### src/rtl/qspi_pkg.sv
// Shared types and derived constants for the QSPI nibble front end.
package qspi_pkg;

  typedef enum logic [2:0] {
    IDLE,
    RX_HDR,
    RX_ADDR,
    RX_DATA,
    TURN,
    TX
  } state_e;

  function automatic int npw(input int dw);
    return dw / 4;
  endfunction

  function automatic int read_bit(input int dw);
    return dw - 1;
  endfunction

endpackage

### src/rtl/qspi_nibble_phy_if.sv
// Pin-side bus and word-side stream signals of the QSPI nibble PHY.
interface qspi_nibble_phy_if #(
  parameter int DW = 16
);

  logic          qspi_cs_n;
  logic [3:0]    qspi_io_in;
  logic [3:0]    qspi_io_out;
  logic          qspi_io_oe;
  logic [DW-1:0] mosi;
  logic          mosi_valid;
  logic [DW-1:0] miso;
  logic          miso_valid;
  logic          tx_underflow;
  logic          tx_overflow;
  logic          frame_active;

  modport master (
    output qspi_cs_n, qspi_io_in, miso, miso_valid,
    input  qspi_io_out, qspi_io_oe, mosi, mosi_valid,
    input  tx_underflow, tx_overflow, frame_active
  );

  modport slave (
    input  qspi_cs_n, qspi_io_in, miso, miso_valid,
    output qspi_io_out, qspi_io_oe, mosi, mosi_valid,
    output tx_underflow, tx_overflow, frame_active
  );

endinterface

### src/rtl/qspi_txq.sv
// Return-word FIFO; an empty queue forwards a same-cycle push straight to the pop.
module qspi_txq
  import qspi_pkg::*;
#(
  parameter int DW = 16,
  parameter int AW = 2
) (
  input  logic          clk,
  input  logic          rst,
  input  logic          flush_i,
  input  logic          push_i,
  input  logic [DW-1:0] push_data_i,
  input  logic          pop_i,
  output logic [DW-1:0] pop_data_o,
  output logic          full_o,
  output logic          empty_o
);

  localparam int DEPTH = 1 << AW;

  logic [DW-1:0] mem_q [DEPTH];
  logic [AW-1:0] wr_q, rd_q;
  logic [AW:0]   cnt_q;
  logic          bypass, do_push, do_pop;

  assign empty_o    = (cnt_q == '0);
  assign full_o     = (cnt_q == (AW+1)'(DEPTH));
  assign bypass     = empty_o && push_i && pop_i;
  assign do_pop     = pop_i && !empty_o && !flush_i;
  assign do_push    = push_i && (!full_o || pop_i) && !bypass && !flush_i;
  assign pop_data_o = !empty_o ? mem_q[rd_q] : (push_i ? push_data_i : '0);

  always_ff @(posedge clk or posedge rst) begin
    if (rst) begin
      wr_q  <= '0;
      rd_q  <= '0;
      cnt_q <= '0;
    end else if (flush_i) begin
      wr_q  <= '0;
      rd_q  <= '0;
      cnt_q <= '0;
    end else begin
      if (do_push) wr_q <= wr_q + 1'b1;
      if (do_pop)  rd_q <= rd_q + 1'b1;
      cnt_q <= cnt_q + (AW+1)'(do_push) - (AW+1)'(do_pop);
    end
  end

  always_ff @(posedge clk) begin
    if (do_push) mem_q[wr_q] <= push_data_i;
  end

endmodule

### src/rtl/qspi_nibble_phy.sv
// QSPI pin front end: nibble deserializer, read-frame turnaround and nibble serializer.
module qspi_nibble_phy
  import qspi_pkg::*;
#(
  parameter int DW           = 16,
  parameter int ADDR_WORDS   = 2,
  parameter int DUMMY_CYCLES = 4,
  parameter int TXQ_AW       = 2
) (
  input logic              clk,
  input logic              rst,
  qspi_nibble_phy_if.slave bus
);

  localparam int NPW      = npw(DW);
  localparam int READ_BIT = read_bit(DW);
  localparam int NCW      = (NPW > 1) ? $clog2(NPW) : 1;
  localparam int ACW      = $clog2(ADDR_WORDS + 1);
  localparam int TCW      = $clog2(DUMMY_CYCLES + 1);

  state_e         state_q, state_d;
  logic [DW-5:0]  rx_sr_q, rx_sr_d;
  logic [NCW-1:0] nib_q, nib_d, txnib_q, txnib_d;
  logic [ACW-1:0] addr_q, addr_d;
  logic [TCW-1:0] turn_q, turn_d;
  logic [DW-1:0]  tx_sr_q, tx_sr_d, mosi_q, mosi_d;
  logic [3:0]     io_out_q, io_out_d;
  logic           is_read_q, is_read_d, mosi_valid_q, mosi_valid_d;
  logic           io_oe_q, io_oe_d, under_q, under_d, over_q, over_d;

  logic [DW-1:0]  rx_word, q_data;
  logic           abort, q_push, q_pop, q_full, q_empty, q_overflow;

  assign rx_word    = {rx_sr_q, bus.qspi_io_in};
  assign abort      = bus.qspi_cs_n && (state_q != IDLE);
  assign q_push     = bus.miso_valid && (state_q != IDLE);
  assign q_pop      = !abort &&
                      (((state_q == TURN) && (turn_q == TCW'(DUMMY_CYCLES - 1))) ||
                       ((state_q == TX)   && (txnib_q == NCW'(NPW - 1))));
  assign q_overflow = q_push && q_full && !q_pop && !abort;

  qspi_txq #(.DW(DW), .AW(TXQ_AW)) u_txq (
    .clk        (clk),
    .rst        (rst),
    .flush_i    (abort),
    .push_i     (q_push),
    .push_data_i(bus.miso),
    .pop_i      (q_pop),
    .pop_data_o (q_data),
    .full_o     (q_full),
    .empty_o    (q_empty)
  );

  always_comb begin
    state_d      = state_q;
    rx_sr_d      = rx_sr_q;
    nib_d        = nib_q;
    addr_d       = addr_q;
    turn_d       = turn_q;
    tx_sr_d      = tx_sr_q;
    txnib_d      = txnib_q;
    is_read_d    = is_read_q;
    mosi_d       = mosi_q;
    mosi_valid_d = 1'b0;
    io_out_d     = io_out_q;
    io_oe_d      = io_oe_q;
    under_d      = under_q;
    over_d       = over_q | q_overflow;

    // A pop both starts the next word on the pins and refills the shift register.
    if (q_pop) begin
      io_out_d = q_data[DW-1 -: 4];
      tx_sr_d  = q_data << 4;
      txnib_d  = '0;
      io_oe_d  = 1'b1;
      if (q_empty && !q_push) under_d = 1'b1;
    end

    unique case (state_q)
      IDLE: begin
        if (!bus.qspi_cs_n) begin
          rx_sr_d   = rx_word[DW-5:0];
          nib_d     = NCW'(1);
          addr_d    = '0;
          turn_d    = '0;
          is_read_d = bus.qspi_io_in[READ_BIT - (DW - 4)];
          under_d   = 1'b0;
          over_d    = 1'b0;
          state_d   = RX_HDR;
        end
      end
      RX_HDR, RX_ADDR, RX_DATA: begin
        rx_sr_d = rx_word[DW-5:0];
        if (nib_q == NCW'(NPW - 1)) begin
          nib_d        = '0;
          mosi_d       = rx_word;
          mosi_valid_d = 1'b1;
          if (state_q == RX_HDR) begin
            state_d = is_read_q ? RX_ADDR : RX_DATA;
          end else if (state_q == RX_ADDR) begin
            if (addr_q == ACW'(ADDR_WORDS - 1)) state_d = TURN;
            else                                addr_d  = addr_q + 1'b1;
          end
        end else begin
          nib_d = nib_q + 1'b1;
        end
      end
      TURN: begin
        if (q_pop) state_d = TX;
        else       turn_d  = turn_q + 1'b1;
      end
      TX: begin
        if (!q_pop) begin
          io_out_d = tx_sr_q[DW-1 -: 4];
          tx_sr_d  = tx_sr_q << 4;
          txnib_d  = txnib_q + 1'b1;
        end
      end
      default: state_d = IDLE;
    endcase

    // Deselect mid-frame drops any partial word and releases the bus at once.
    if (abort) begin
      state_d      = IDLE;
      nib_d        = '0;
      mosi_d       = mosi_q;
      mosi_valid_d = 1'b0;
      io_oe_d      = 1'b0;
      io_out_d     = '0;
    end
  end

  always_ff @(posedge clk or posedge rst) begin
    if (rst) begin
      state_q      <= IDLE;
      rx_sr_q      <= '0;
      nib_q        <= '0;
      addr_q       <= '0;
      turn_q       <= '0;
      tx_sr_q      <= '0;
      txnib_q      <= '0;
      is_read_q    <= 1'b0;
      mosi_q       <= '0;
      mosi_valid_q <= 1'b0;
      io_out_q     <= '0;
      io_oe_q      <= 1'b0;
      under_q      <= 1'b0;
      over_q       <= 1'b0;
    end else begin
      state_q      <= state_d;
      rx_sr_q      <= rx_sr_d;
      nib_q        <= nib_d;
      addr_q       <= addr_d;
      turn_q       <= turn_d;
      tx_sr_q      <= tx_sr_d;
      txnib_q      <= txnib_d;
      is_read_q    <= is_read_d;
      mosi_q       <= mosi_d;
      mosi_valid_q <= mosi_valid_d;
      io_out_q     <= io_out_d;
      io_oe_q      <= io_oe_d;
      under_q      <= under_d;
      over_q       <= over_d;
    end
  end

  assign bus.qspi_io_out  = io_out_q;
  assign bus.qspi_io_oe   = io_oe_q;
  assign bus.mosi         = mosi_q;
  assign bus.mosi_valid   = mosi_valid_q;
  assign bus.tx_underflow = under_q;
  assign bus.tx_overflow  = over_q;
  assign bus.frame_active = (state_q != IDLE);

endmodule

### src/flat_wrapper.sv
// flat-port wrapper written by rule: the top's interface ports become plain ports
module qspi_nibble_phy_flat import qspi_pkg::*;
#(
  parameter int DW           = 16,
  parameter int ADDR_WORDS   = 2,
  parameter int DUMMY_CYCLES = 4,
  parameter int TXQ_AW       = 2
)
  (clk, rst, bus_qspi_cs_n, bus_qspi_io_in, bus_miso, bus_miso_valid, bus_qspi_io_out, bus_qspi_io_oe, bus_mosi, bus_mosi_valid, bus_tx_underflow, bus_tx_overflow, bus_frame_active);
  qspi_nibble_phy_if #(.DW(DW)) bus_i ();
  input logic clk;
  input logic rst;
  input wire logic [$bits(bus_i.qspi_cs_n)-1:0] bus_qspi_cs_n;
  input wire logic [$bits(bus_i.qspi_io_in)-1:0] bus_qspi_io_in;
  input wire logic [$bits(bus_i.miso)-1:0] bus_miso;
  input wire logic [$bits(bus_i.miso_valid)-1:0] bus_miso_valid;
  output wire logic [$bits(bus_i.qspi_io_out)-1:0] bus_qspi_io_out;
  output wire logic [$bits(bus_i.qspi_io_oe)-1:0] bus_qspi_io_oe;
  output wire logic [$bits(bus_i.mosi)-1:0] bus_mosi;
  output wire logic [$bits(bus_i.mosi_valid)-1:0] bus_mosi_valid;
  output wire logic [$bits(bus_i.tx_underflow)-1:0] bus_tx_underflow;
  output wire logic [$bits(bus_i.tx_overflow)-1:0] bus_tx_overflow;
  output wire logic [$bits(bus_i.frame_active)-1:0] bus_frame_active;
  assign bus_i.qspi_cs_n = bus_qspi_cs_n;
  assign bus_i.qspi_io_in = bus_qspi_io_in;
  assign bus_i.miso = bus_miso;
  assign bus_i.miso_valid = bus_miso_valid;
  assign bus_qspi_io_out = bus_i.qspi_io_out;
  assign bus_qspi_io_oe = bus_i.qspi_io_oe;
  assign bus_mosi = bus_i.mosi;
  assign bus_mosi_valid = bus_i.mosi_valid;
  assign bus_tx_underflow = bus_i.tx_underflow;
  assign bus_tx_overflow = bus_i.tx_overflow;
  assign bus_frame_active = bus_i.frame_active;
  qspi_nibble_phy #(.DW(DW), .ADDR_WORDS(ADDR_WORDS), .DUMMY_CYCLES(DUMMY_CYCLES), .TXQ_AW(TXQ_AW)) u_core (.clk(clk), .rst(rst), .bus(bus_i));
endmodule
### config.mk
export PLATFORM = asap7
export DESIGN_NAME = qspi_nibble_phy_flat
export DESIGN_NICKNAME = d
export VERILOG_FILES = /design/src/rtl/qspi_pkg.sv /design/src/rtl/qspi_nibble_phy_if.sv /design/src/rtl/qspi_txq.sv /design/src/rtl/qspi_nibble_phy.sv /design/src/flat_wrapper.sv
export SDC_FILE = /design/constraint.sdc
export NUM_CORES = 1
export LEC_CHECK = 0
export BUFFER_PORTS_ARGS = -buffer_cell BUFx3_ASAP7_75t_R
export CAP_MARGIN = 10
export CORE_UTILIZATION = 60
export CORNER = WC
export CTS_BUF_LIST = BUFx8_ASAP7_75t_R
export DETAILED_ROUTE_END_ITERATION = 8
export PLACE_DENSITY = 0.81
export SYNTH_ARGS = -nofsm -noshare
export SYNTH_HDL_FRONTEND = slang
export SYNTH_SLANG_ARGS = --single-unit
### constraint.sdc
# times in ps, capacitances in fF
create_clock -name clk -period 820 [get_ports clk]
set_input_delay 82 -clock clk [delete_from_list [all_inputs] [get_ports clk]]
set_output_delay 82 -clock clk [all_outputs]
set_load 1 [all_outputs]
==> results list, run 1 <==
- Status: finished clean
- In this run the biggest area consumer among cell types represents 27.9% of the synthesized area.
* Post CTS Setup Buffer Count: 0
- Detailed placement finished with a half-perimeter wire length of 1200 um.
- The signal on the critical path passes through AND3x4 > INVx8 > NAND2x2 > OAI21x1 > AOI211x1 > BUFx2 > AND4x1 > AO21x2.
- After global routing the overflow that remains totals 0.
* Number of buffers inserted for hold repair after clock tree synthesis: 0
* Maximum clock insertion buffer count: 2
* Post-synth ARST share: 52.9%
- Average wire per cell in the routed design: 2.00 um
- Setup TNS Final: 0 ps
* Quantity of I/O buffers inserted on ports: 48
- In this design, the stage delay of the slowest critical-path cell is 137 ps.
- Internal: 0.468 mW
* Crit-path leading delay family: compound AO/OA/AOI/OAI gates
* Compound-Gate Fraction of Synth Area: 23.3%
* Data required, critical path: 888 ps
- In the synthesized netlist the dominant register cell turns out to be DFFASRHQNx1.
- In this run, the number of DRC markers left after iteration 0 of detailed routing was 189.
* CTS buffer count: 17
* Unrepaired setup endpoints after global routing: false
- After layout, the minimum clock period comes to 717 ps.
- Share of the synthesized netlist area taken by xor and xnor gates: 0.820%
- Max cap viols: 0
- At the end of the flow, the number of nets in the layout was 825.
* Max-slew headroom: 12.4%
- Post-cts sizing count: 0
- VDD sags by at most 1840 uV.
- Summing all multi-input logic gate instances after layout gives 44.0 sq um.
- Of the total power, the clock network draws 15.9%.
* Data arrival time of the critical path: 785 ps
- Summing the areas of all fa, ha and maj instances in the mapped netlist gives 0.209% of the synthesized area.
* Simple-gate portion of the synthesized area: 20.6%
- The share of the Yosys chip area taken by registers is 47.0%.
- The die covers 218 sq um.
* Height of the chip: 14.8 um
- Setup WS pre-CTS: 107 ps
* Hold path startpoint: bus_qspi_io_in[0]
* Post-synth top cells: 81 x INVx1, 74 x NAND2x1, 72 x DFFASRHQNx1, 66 x OA21x2, 64 x DFFHQNx1
- The largest individual stage delay along the critical path comes from the cell DFFASRHQNx1.
- Beginning of the worst register-to-register path: u_core.state_q[1]$_DFFE_PP0P_
- The detail route stage leaves a number of antenna-violating nets equal to 0.
* Initial core utilization: 62.0%
- Power spread over the standard cell area amounts to 6530 mW/mm^2.
* Placer Congestion: 0.585
- Clock tree from TritonCTS: done
- Diodes inserted: 0
* Critical path class: flip-flop to flip-flop
- Combinational family with the most area after synthesis: compound AO/OA/AOI/OAI gates
* Clock tree sinks: 136
* Number of placement rows: 46
* Number of iterations in the first detailed-routing pass: 4
- Element type at the critical path start: flip-flop
- Net Sw Frac: 33.7%
- For the pin with the worst max-slew slack, the measured transition is 280 ps.
* Endpoint kind of the worst setup timing path: flip-flop
- Tracing the worst setup path back leads to its startpoint at u_core.state_q[1]$_DFFE_PP0P_.
- Relative to the synthesized area, the layout overhead comes to 10.7%.
- Critical path buffers and inverters: 2
* Share of power burned in registers: 43.4%
- Peak Freq: 1400 MHz
- Setup skew after layout: 6.77 ps
- After layout, the worst setup slack is 103 ps.
- For this block, the via count after detailed routing is 6588.
- The core region is 158 sq um.
- Gate count after technology mapping: 701
* Highest net fanout along the worst path: 33
* Netlist area before placement: 97.8 sq um
* FF+latch count, synth: 136
- Final hold violations: 0
- Number of vias per cell after detailed routing: 7.29
* Pin count of the biggest net entering global routing: 45
- For this run, the number of Yosys warnings is 1.
* Floorplan die width: 14.8 um
- The via count of the first global-routing pass was 6248.
- Wires add up to 1810 um.
- Yosys instantiated no cell more often than INVx1.
- Post-synthesis average cell area: 0.139 sq um
- Hold is met by 28.1 ps.
- After layout, the worst path uses 87.4% of the clock period.
- The share of total power dissipated in combinational logic is 40.7%.
- Number of unique standard cell types used by synthesis: 35
* Proportion of layout cells with a drive suffix above 1: 30.8%
* Switching component of the power: 0.238 mW
- The tree is rooted in a BUFx8.
- Clock transition at the registers of the reported paths: 22 ps
* Area contributors post-synth: DFFASRHQNx1 28%, DFFHQNx1 19%, OA21x2 6.9%
- Post-route DRC violation count: 0
- Static leakage: 1160 nW
* Setup violators final: 0
- Global routing usage summed across all routing layers: 10.6%
- Fill count: 784
- Top-Level Pins: 49
- The final count of pins violating max slew is 0.
* Library cell occupying the most area in the post-synthesis netlist: DFFASRHQNx1
* Worst-Skew Late Latency: 90 ps
* Global-route wire length before repair: 2970 um
* Storage element area: 46.0 sq um
- CTS H-tree lvls: 4
- Path category of the worst min-delay check: input pin to flip-flop
## power by group through the flow
stage	sequential, mW	clock [mW]	combinational [mW]
after floorplan	0.300	0	0.254
after global placement	0.309	0	0.279
after detailed placement	0.311	0	0.284
after CTS	0.307	0.113	0.287
after global routing	0.311	0.117	0.301
final	0.307	0.112	0.288
## cells by family after synthesis
| family | Yosys count |
|---|---|
| flip-flops | 136 |
| adder cells (fa/ha/maj) | 1 |
| other | 1 |
| AO/OA/AOI/OAI | 212 |
| AND/OR/NAND/NOR | 215 |
| buffers and inverters | 131 |
| XOR/XNOR | 5 |
## final timing paths
kind	slack [ps]	cells past startpoint	endpoint
worst max register to register	103	8	u_core.u_txq.mem_q[0][1]$_DFFE_PP_
worst max-delay path	103	8	u_core.u_txq.mem_q[0][1]$_DFFE_PP_
max in group asynchronous	588	3	u_core.bus.mosi[0]$_DFFE_PP0P_
worst min-delay path	28	2	u_core.rx_sr_q[0]$_DFFE_PP0P_
min in group asynchronous	39	2	u_core.state_q[2]$_DFFE_PP0P_
worst min register to register	87	1	u_core.bus.tx_overflow$_DFF_PP0_
## placed cells by master (no fill, tap or decap), types with 12 or more instances in the layout
cell type and instances:
AND2x2 17, AND3x1 18, AND4x1 37, AO21x1 46, AO21x2 29, AO32x1 13, BUFx3 49, BUFx8 17
DFFASRHQNx1 72, DFFHQNx1 64, INVx1 87, NAND2x1 74, NOR2x1 25, OA211x2 22, OA21x2 66, OAI22x1 12
OR2x2 19, OR3x1 13, TIEHIx1 72
## routing by layer
metal | up-vias | GRT usage (%) | wire [um]
M2 | 3550 | 23.7 | 636
M1 | 2513 | - | -
M6 | 2 | 0.120 | 4
M4 | 45 | 3.47 | 200
M5 | 4 | 2.13 | 31
M3 | 474 | 22.1 | 932
M7 | - | 0.0534 | 1
## stage by stage
stage               power, mW  util [%]  area, sq um  std cells
detailed placement      0.595      66.3          104        873
global placement        0.589      66.3          104        873
finish                  0.707      68.7          108        904
floorplan               0.554         -          101        772
CTS                     0.706      68.7          108        904
global route            0.729      68.7          108        904
## registers in the layout (all words and copies together), names as in the netlist, 3 cells and up
register and cells:
u_core.rx_sr_q 12, u_core.bus.qspi_io_out 4, u_core.tx_sr_q 16, u_core.bus.mosi 16, u_core.turn_q 3, u_core.u_txq.cnt_q 3, u_core.u_txq.mem_q 64, u_core.state_q 3
## final cells by class
class	count	area share, %
well taps	92	2.48
repair buffers	58	4.57
tie cells	72	2.91
multi-input cells	433	40.7
inverters	82	3.45
flip-flops and latches	136	42.5
clock inverters	14	0.714
clock buffers	17	2.75
No activity file was read; power rests on OpenSTA's default activity.
==> run 2: changes to the inputs <==
- SYNTH_HIERARCHICAL: not set -> 1
- SYNTH_MINIMUM_KEEP_SIZE: not set -> 0
==> results list, run 2 <==
- The run finished with clean final reports.
- The endpoint identified for the worst register-to-register timing path is u_core/u_txq/cnt_q[2]$_DFF_PP0_.
- The slowest stage of the critical path is the DFFASRHQNx1 cell.
* Core area: 164 sq um
* Minimum clock period after layout: 755 ps
- Timing analysis after detailed placement gives a worst setup slack of 82.3 ps.
- Post-synth top cells: 120 x INVx1, 91 x AO21x1, 81 x NAND2x1, 72 x DFFASRHQNx1, 64 x DFFHQNx1
- Post CTS Setup Buffer Count: 0
- In the routed layout, each cell is associated on average with a via count of 7.20.
- After synthesis the cells add up to 101 sq um.
- Unrepaired setup endpoints after global routing: false
* Detailed-route wire length: 1910 um
* Floorplan die width: 15.0 um
- PwrDens: 6510 mW/mm^2
- Detailed router's first-iteration violation count: 213
- The min-delay analysis places its worst path in the category input pin to async pin.
* Clock transition at the registers of the reported paths: 23 ps
- Setup slack of the worst register-to-register path: 65 ps
* Diodes inserted: 0
- Number of buffers inserted for hold repair after clock tree synthesis: 0
- Synthesis produced a netlist whose cell count is 775.
* Critical path buffers and inverters: 2
- Max-slew headroom: 25.1%
- Half-perimeter wire length after detailed placement: 1260 um
- Global-route wire length before repair: 3080 um
- In this design, the largest share of critical-path delay is due to XOR/XNOR gates.
* CTS H-tree lvls: 4
- GRT overflow: 0
- Area growth from synthesis to final layout: 10.2%
* Library cell occupying the most area in the post-synthesis netlist: DFFASRHQNx1
* Number of unique standard cell types used by synthesis: 38
- Top-Level Pins: 49
- Max cap viols: 0
* Number of placement rows: 47
* Area contributors post-synth: DFFASRHQNx1 27%, DFFHQNx1 18%, AO21x1 7.9%
- Crit-path max cell delay: 156 ps
- Highest-count cells in the layout ignoring fill and taps: 120 x INVx1, 91 x AO21x1, 81 x NAND2x1
- The tree is rooted in a BUFx8.
* Setup TNS Final: 0 ps
- Via count of the routed design: 6994
- Static leakage: 1170 nW
- Worst-Skew Late Latency: 90 ps
- Entering global routing, the biggest net connects 64 pins.
- The via count of the first global-routing pass came to 6447.
* Maximum clock insertion buffer count: 2
* R2r worst-path depth: 11
- Layout Nets: 889
- Derived from the worst setup path, the maximum achievable clock frequency is 1330 MHz.
- In the routed design, unresolved DRC markers number 0.
- The clock arrives with 6.13 ps of skew.
- The most critical setup path has its startpoint at u_core/state_q[0]$_DFFE_PP0P_.
* Initial core utilization: 61.7%
- The number of clock buffers added by TritonCTS is 17.
- Post-synthesis average cell area: 0.130 sq um
- Hold timing on the final database bottoms out at a slack of 13.3 ps.
- Clock tree sinks: 136
- Post-synth ARST share: 52.9%
- Data arrival time of the critical path: 813 ps
- Proportion of layout cells with a drive suffix above 1: 25.5%
- Along the worst path, the maximum fanout reaches 22.
- Endpoint kind of the worst setup timing path: flip-flop
- In this run the vertical extent of the chip is 15.0 um.
* Most used standard cell by instance count after synthesis: INVx1
- Average wire per cell in the routed design: 1.97 um
* Most frequent standard cell in the layout excluding fill and tap cells: INVx1
- For this block, wires on M2 add up to 675 um.
* Number of iterations in the first detailed-routing pass: 3
- Overall die area: 224 sq um
- At the pin with the least slew margin, the transition time is 240 ps.
- Once detail routing completed, the nets flagged for antenna violations numbered 0.
- Total stage count of the critical path: 11
- Share of the synthesized area in the top cell type: 27.0%
* Critical path class: flip-flop to flip-flop
* Register bank with the most flops: u_core/u_txq/mem_q
- Count of warnings emitted by yosys: 34
- Global routing usage summed across all routing layers: 10.6%
- For this run, the register share of the synthesized area comes to 45.5%.
- In this run the worst setup path terminates at u_core/u_txq/cnt_q[2]$_DFF_PP0_.
- Setup violations remaining at the end of the flow were counted as 0.
* Ordered list of cells on the worst path: NAND3x2 > NAND2x1 > INVx2 > AO21x2 > INVx3 > XOR2x2 > AND3x1 > FAx1 > XNOR2x2 > XNOR2x2 > AND2x2
- FF+latch count, synth: 136
- Post-route fraction of the period consumed by the critical path: 92.0%
- Placer Congestion: 0.576
- Top FF cell, synth: DFFASRHQNx1
- In the detailed route, the total length drawn on M3 is 976 um.
- Clock tree from TritonCTS: done
- Element type at the critical path start: flip-flop
- Post-cts sizing count: 0
* Beginning of the worst register-to-register path: u_core/state_q[0]$_DFFE_PP0P_
* Pins over their slew limit: 0
- Data required, critical path: 878 ps
- VDD sags by at most 2060 uV.
- Final setup slack of the worst path: 65.4 ps
- After detailed routing, the M4 layer carries 224 um of wire.
- Fill cells in the final layout number 817.
- Buffers placed on the I/O ports in this run total 48.
- The register with the most flip-flops in the layout has 64 of them.
* Most used cell along the critical path: XNOR2x2
- Final hold violations: 0
## run 2: per-layer routing
| metal | global-route usage, % | part of all wire [%] | up-vias |
|---|---|---|---|
| M1 | - | - | 2688 |
| M2 | 24.5 | 35 | 3790 |
| M3 | 21.6 | 51 | 472 |
| M4 | 3.34 | 12 | 44 |
| M5 | 2.31 | 1.8 | 0 |
| M6 | 0 | 0 | 0 |
| M7 | 0 | 0 | - |
## run 2: kinds of logic (layout without fill, tap and decap cells)
family	Yosys count	after routing	synth area share, %
AOI/OAI and AO/OA	212	212	21.0
xor gates and xnor gates	9	9	1.44
adders and majority gates	1	1	0.202
buffers and inverters	184	216	10.5
DFF	136	136	45.5
other	2	72	0.0865
and+or+nand+nor	231	231	21.4
## run 2: worst min path at each step
stage	start	end	slack, ps	cells past startpoint
global placement	u_core/rx_sr_q[10]$_DFFE_PP0P_	u_core/rx_sr_q[10]$_DFFE_PP0P_	88	1
global route	rst	u_core/u_txq/wr_q[1]$_DFFE_PP0P_	8	2
floorplan	rst	u_core/u_txq/cnt_q[0]$_DFF_PP0_	77	1
detailed placement	u_core/rx_sr_q[11]$_DFFE_PP0P_	u_core/rx_sr_q[11]$_DFFE_PP0P_	88	1
finish	rst	u_core/u_txq/rd_q[0]$_DFFE_PP0P_	13	2
CTS	rst	u_core/u_txq/rd_q[0]$_DFFE_PP0P_	10	2
## run 2: worst register-to-register path: stages, from the launching register on
cell and delay (ps):
DFFASRHQNx1 156, NAND3x2 65, NAND2x1 36, INVx2 41
AO21x2 75, INVx3 64, XOR2x2 71, AND3x1 36
FAx1 41, XNOR2x2 66, XNOR2x2 43, AND2x2 29
## run 2: final cells by class
| class | instances | area (sq um) | share of cell area (%) |
|---|---|---|---|
| clock buffers | 20 | 3.50 | 3.14 |
| tie cells | 72 | 3.15 | 2.83 |
| multi-input cells | 453 | 44.5 | 39.9 |
| clock inverters | 12 | 0.933 | 0.837 |
| well taps | 94 | 2.74 | 2.46 |
| flip-flops and latches | 136 | 46.0 | 41.2 |
| repair buffers | 58 | 5.02 | 4.50 |
| inverters | 126 | 5.66 | 5.08 |
## run 2: report_power, final
group | internal [mW] | total (mW) | switching, mW
combinational | 0.150 | 0.282 | 0.132
sequential | 0.265 | 0.315 | 0.0497
clock | 0.0691 | 0.128 | 0.0591
total | 0.484 | 0.726 | 0.241
## run 2: metrics by stage
stage | area [sq um] | total power [mW] | instances | util (%)
2_1_floorplan | 104 | 0.558 | 845 | -
3_3_place_gp | 107 | 0.593 | 939 | 65.3
3_5_place_dp | 107 | 0.599 | 939 | 65.3
4_1_cts | 111 | 0.726 | 971 | 68.0
5_1_grt | 111 | 0.750 | 971 | 68.0
6_report | 111 | 0.726 | 971 | 68.0
==> run 3: changes to the inputs <==
- CORE_ASPECT_RATIO: not set -> 1.2
- GPL_TIMING_DRIVEN: not set -> 0
==> results list, run 3 (synthesized netlist as in run 2, its figures left out) <==
- After the last flow step, the layout net total stands at 939.
* Element type at the critical path start: flip-flop
- Buffers placed on the I/O ports in this run total 48.
- The floorplan step set the die width to 13.8 um.
* Pins over their slew limit: 0
- Clock tree from TritonCTS: done
- Final hold violations: 0
- Register bank with the most flops: u_core/u_txq/mem_q
- Minimum clock period after layout: 685 ps
- Top-Level Pins: 49
- CTS buffer count: 17
- Once layout is done, the placed cells without fillers occupy 116 sq um.
* Post-route DRC violation count: 0
* Setup skew after layout: 6.38 ps
* GRT overflow: 0
- Among all stages on the critical path, the largest delay is contributed by OR5x1.
- Of all nets on the critical path, the largest fanout is 13.
* Sum of routed wire segments on M2: 673 um
- Wire segments on M3 add up to 1110 um in the final route.
* Pin count of the biggest net entering global routing: 28
- The path class of the tightest hold or removal check is input pin to async pin.
- Setup violators final: 0
- Data arrival time of the critical path: 744 ps
- For the pin with the worst max-slew slack, the measured transition is 120 ps.
- The clock drives 136 sinks.
- Detail Route M4 WL: 155 um
* Post-route fraction of the period consumed by the critical path: 83.6%
* Average wire per cell in the routed design: 1.92 um
* Static leakage: 1280 nW
* Crit-path leading delay family: simple AND/OR/NAND/NOR gates
* Max-slew headroom: 62.5%
* Peak Freq: 1460 MHz
- Worst-Skew Late Latency: 90 ps
- Adding up every negative setup slack in the final design gives 0 ps.
- The top cell types in the final layout, fill and taps aside, are 120 x INVx1, 91 x AO21x1, 81 x NAND2x1.
* Area growth from synthesis to final layout: 15.1%
* Crit-path max cell delay: 88 ps
- Endpoint kind of the worst setup timing path: flip-flop
- The via count of the first global-routing pass is 6962.
* Clock transition at the registers of the reported paths: 25 ps
- Height of the chip: 16.2 um
- Diodes inserted: 0
* Post CTS Setup Buffer Count: 0
* CTS root buffer: BUFx8
- After detailed routing, the total wire length is 1980 um.
- For this run, the detailed router's first-pass iteration total came to 4.
- Proportion of layout cells with a drive suffix above 1: 29.6%
- The register with the most flip-flops in the layout has 64 of them.
- Power spread over the standard cell area amounts to 6310 mW/mm^2.
- The floorplan step defined a die boundary enclosing 225 sq um.
- Global routing used 11.1% of the available tracks across all layers.
- Via count of the routed design: 7220
- Walking the worst path, the cells encountered are BUFx6f > NAND2x2 > OR5x1 > AO21x2 > INVx3 > BUFx3 > XOR2x2 > AND3x1 > FAx1 > XNOR2x2 > XNOR2x2 > AND2x2.
- Across the VDD grid, the largest voltage drop is 1750 uV.
- Once detailed placement completed, the half-perimeter wirelength came to 1530 um.
- Initial core utilization: 61.2%
- Summing all placed instances gives a cell area of 112 sq um.
- Unrepaired setup endpoints after global routing: false
- Number of vias per cell after detailed routing: 7.00
- The first global-routing pass estimated 3240 um of wire.
- The library cell used most frequently in the layout, excluding fill and tap cells, is INVx1.
* Max cap viols: 0
- Post-CTS repair changed the size of 0 cells.
- Routability-driven placement finished with a final weighted congestion of 0.554.
- The detail route stage leaves a number of antenna-violating nets equal to 0.
* Data required, critical path: 879 ps
- Detailed router's first-iteration violation count: 137
* Number of placement rows: 52
- Most used cell along the critical path: XNOR2x2
* Critical path buffers and inverters: 3
* Status: finished clean
* Number of buffers inserted for hold repair after clock tree synthesis: 0
- The longest clock path from root to sink contains 2 buffers.
- CTS H-tree lvls: 4
- In this run the standard cell core region covers 165 sq um.
* Critical path class: flip-flop to flip-flop
[run 3: cell types whose count changed in the layout (fill, tap and decap cells not counted), sizes merged]
cell	change
BUF	+47
INV	+2
CKINVDC	+1
[run 3: layer usage]
metal	up-vias	track usage, %	part of all wire [%]
M1	2788	-	-
M2	3953	22.8	34
M3	425	25.7	56
M4	54	2.32	7.8
M5	0	2.63	2.1
M6	0	0	0
M7	-	0	0
[run 3: power by group]
part | leakage (nW) | total (mW) | internal, mW | switching (mW)
Clock | 72.1 | 0.120 | 0.0603 | 0.0594
Sequential | 359 | 0.311 | 0.265 | 0.0455
Combinational | 847 | 0.303 | 0.162 | 0.140
Total | 1280 | 0.734 | 0.487 | 0.245
[run 3: path summary, 6_finish.rpt]
| path | start | end | slack, ps | cells past startpoint |
|---|---|---|---|---|
| setup / recovery | u_core/state_q[0]$_DFFE_PP0P_ | u_core/u_txq/cnt_q[2]$_DFF_PP0_ | 135 | 12 |
| hold / removal | rst | u_core/bus.mosi[9]$_DFFE_PP0P_ | 5 | 2 |
| setup reg to reg | u_core/state_q[0]$_DFFE_PP0P_ | u_core/u_txq/cnt_q[2]$_DFF_PP0_ | 135 | 12 |
| hold reg to reg | u_core/rx_sr_q[8]$_DFFE_PP0P_ | u_core/rx_sr_q[8]$_DFFE_PP0P_ | 88 | 1 |
| max in group asynchronous | rst | u_core/turn_q[2]$_DFFE_PP0P_ | 681 | 4 |
| min in group clk | bus_qspi_io_in[2] | u_core/rx_sr_q[2]$_DFFE_PP0P_ | 24 | 2 |
[run 3: area by class of cell]
type,instances,area (sq um)
Clock buffer,17,2.97
Clock inverter,15,1.31
Tie cell,72,3.15
Multi-Input combinational cell,453,44.5
Timing Repair Buffer,50,4.84
Fill cell,866,48.9
Inverter,126,5.66
Sequential cell,136,46.0
Buffer,58,4.96
Tap cell,104,3.03
[run 3: stage by stage]
stage / hold slack, ps / setup slack [ps] / power [mW] / util [%] / cells
after CTS: 4.34 / 142 / 0.733 / 70.4 / 1031
final: 5.49 / 135 / 0.734 / 70.4 / 1031
after global placement: 87.0 / 152 / 0.608 / 67.4 / 997
after detailed placement: 87.9 / 145 / 0.615 / 67.8 / 999
after floorplan: 76.5 / 184 / 0.558 / - / 845
after global routing: 1.91 / 122 / 0.759 / 70.4 / 1031
[run 3: worst reg2reg max path: stages, from the launching register on]
cell         delay (ps)
DFFASRHQNx1          87
BUFx6f               41
NAND2x2              26
OR5x1                88
AO21x2               58
INVx3                30
BUFx3                55
XOR2x2               58
AND3x1               35
FAx1                 42
XNOR2x2              66
XNOR2x2              43
AND2x2               29
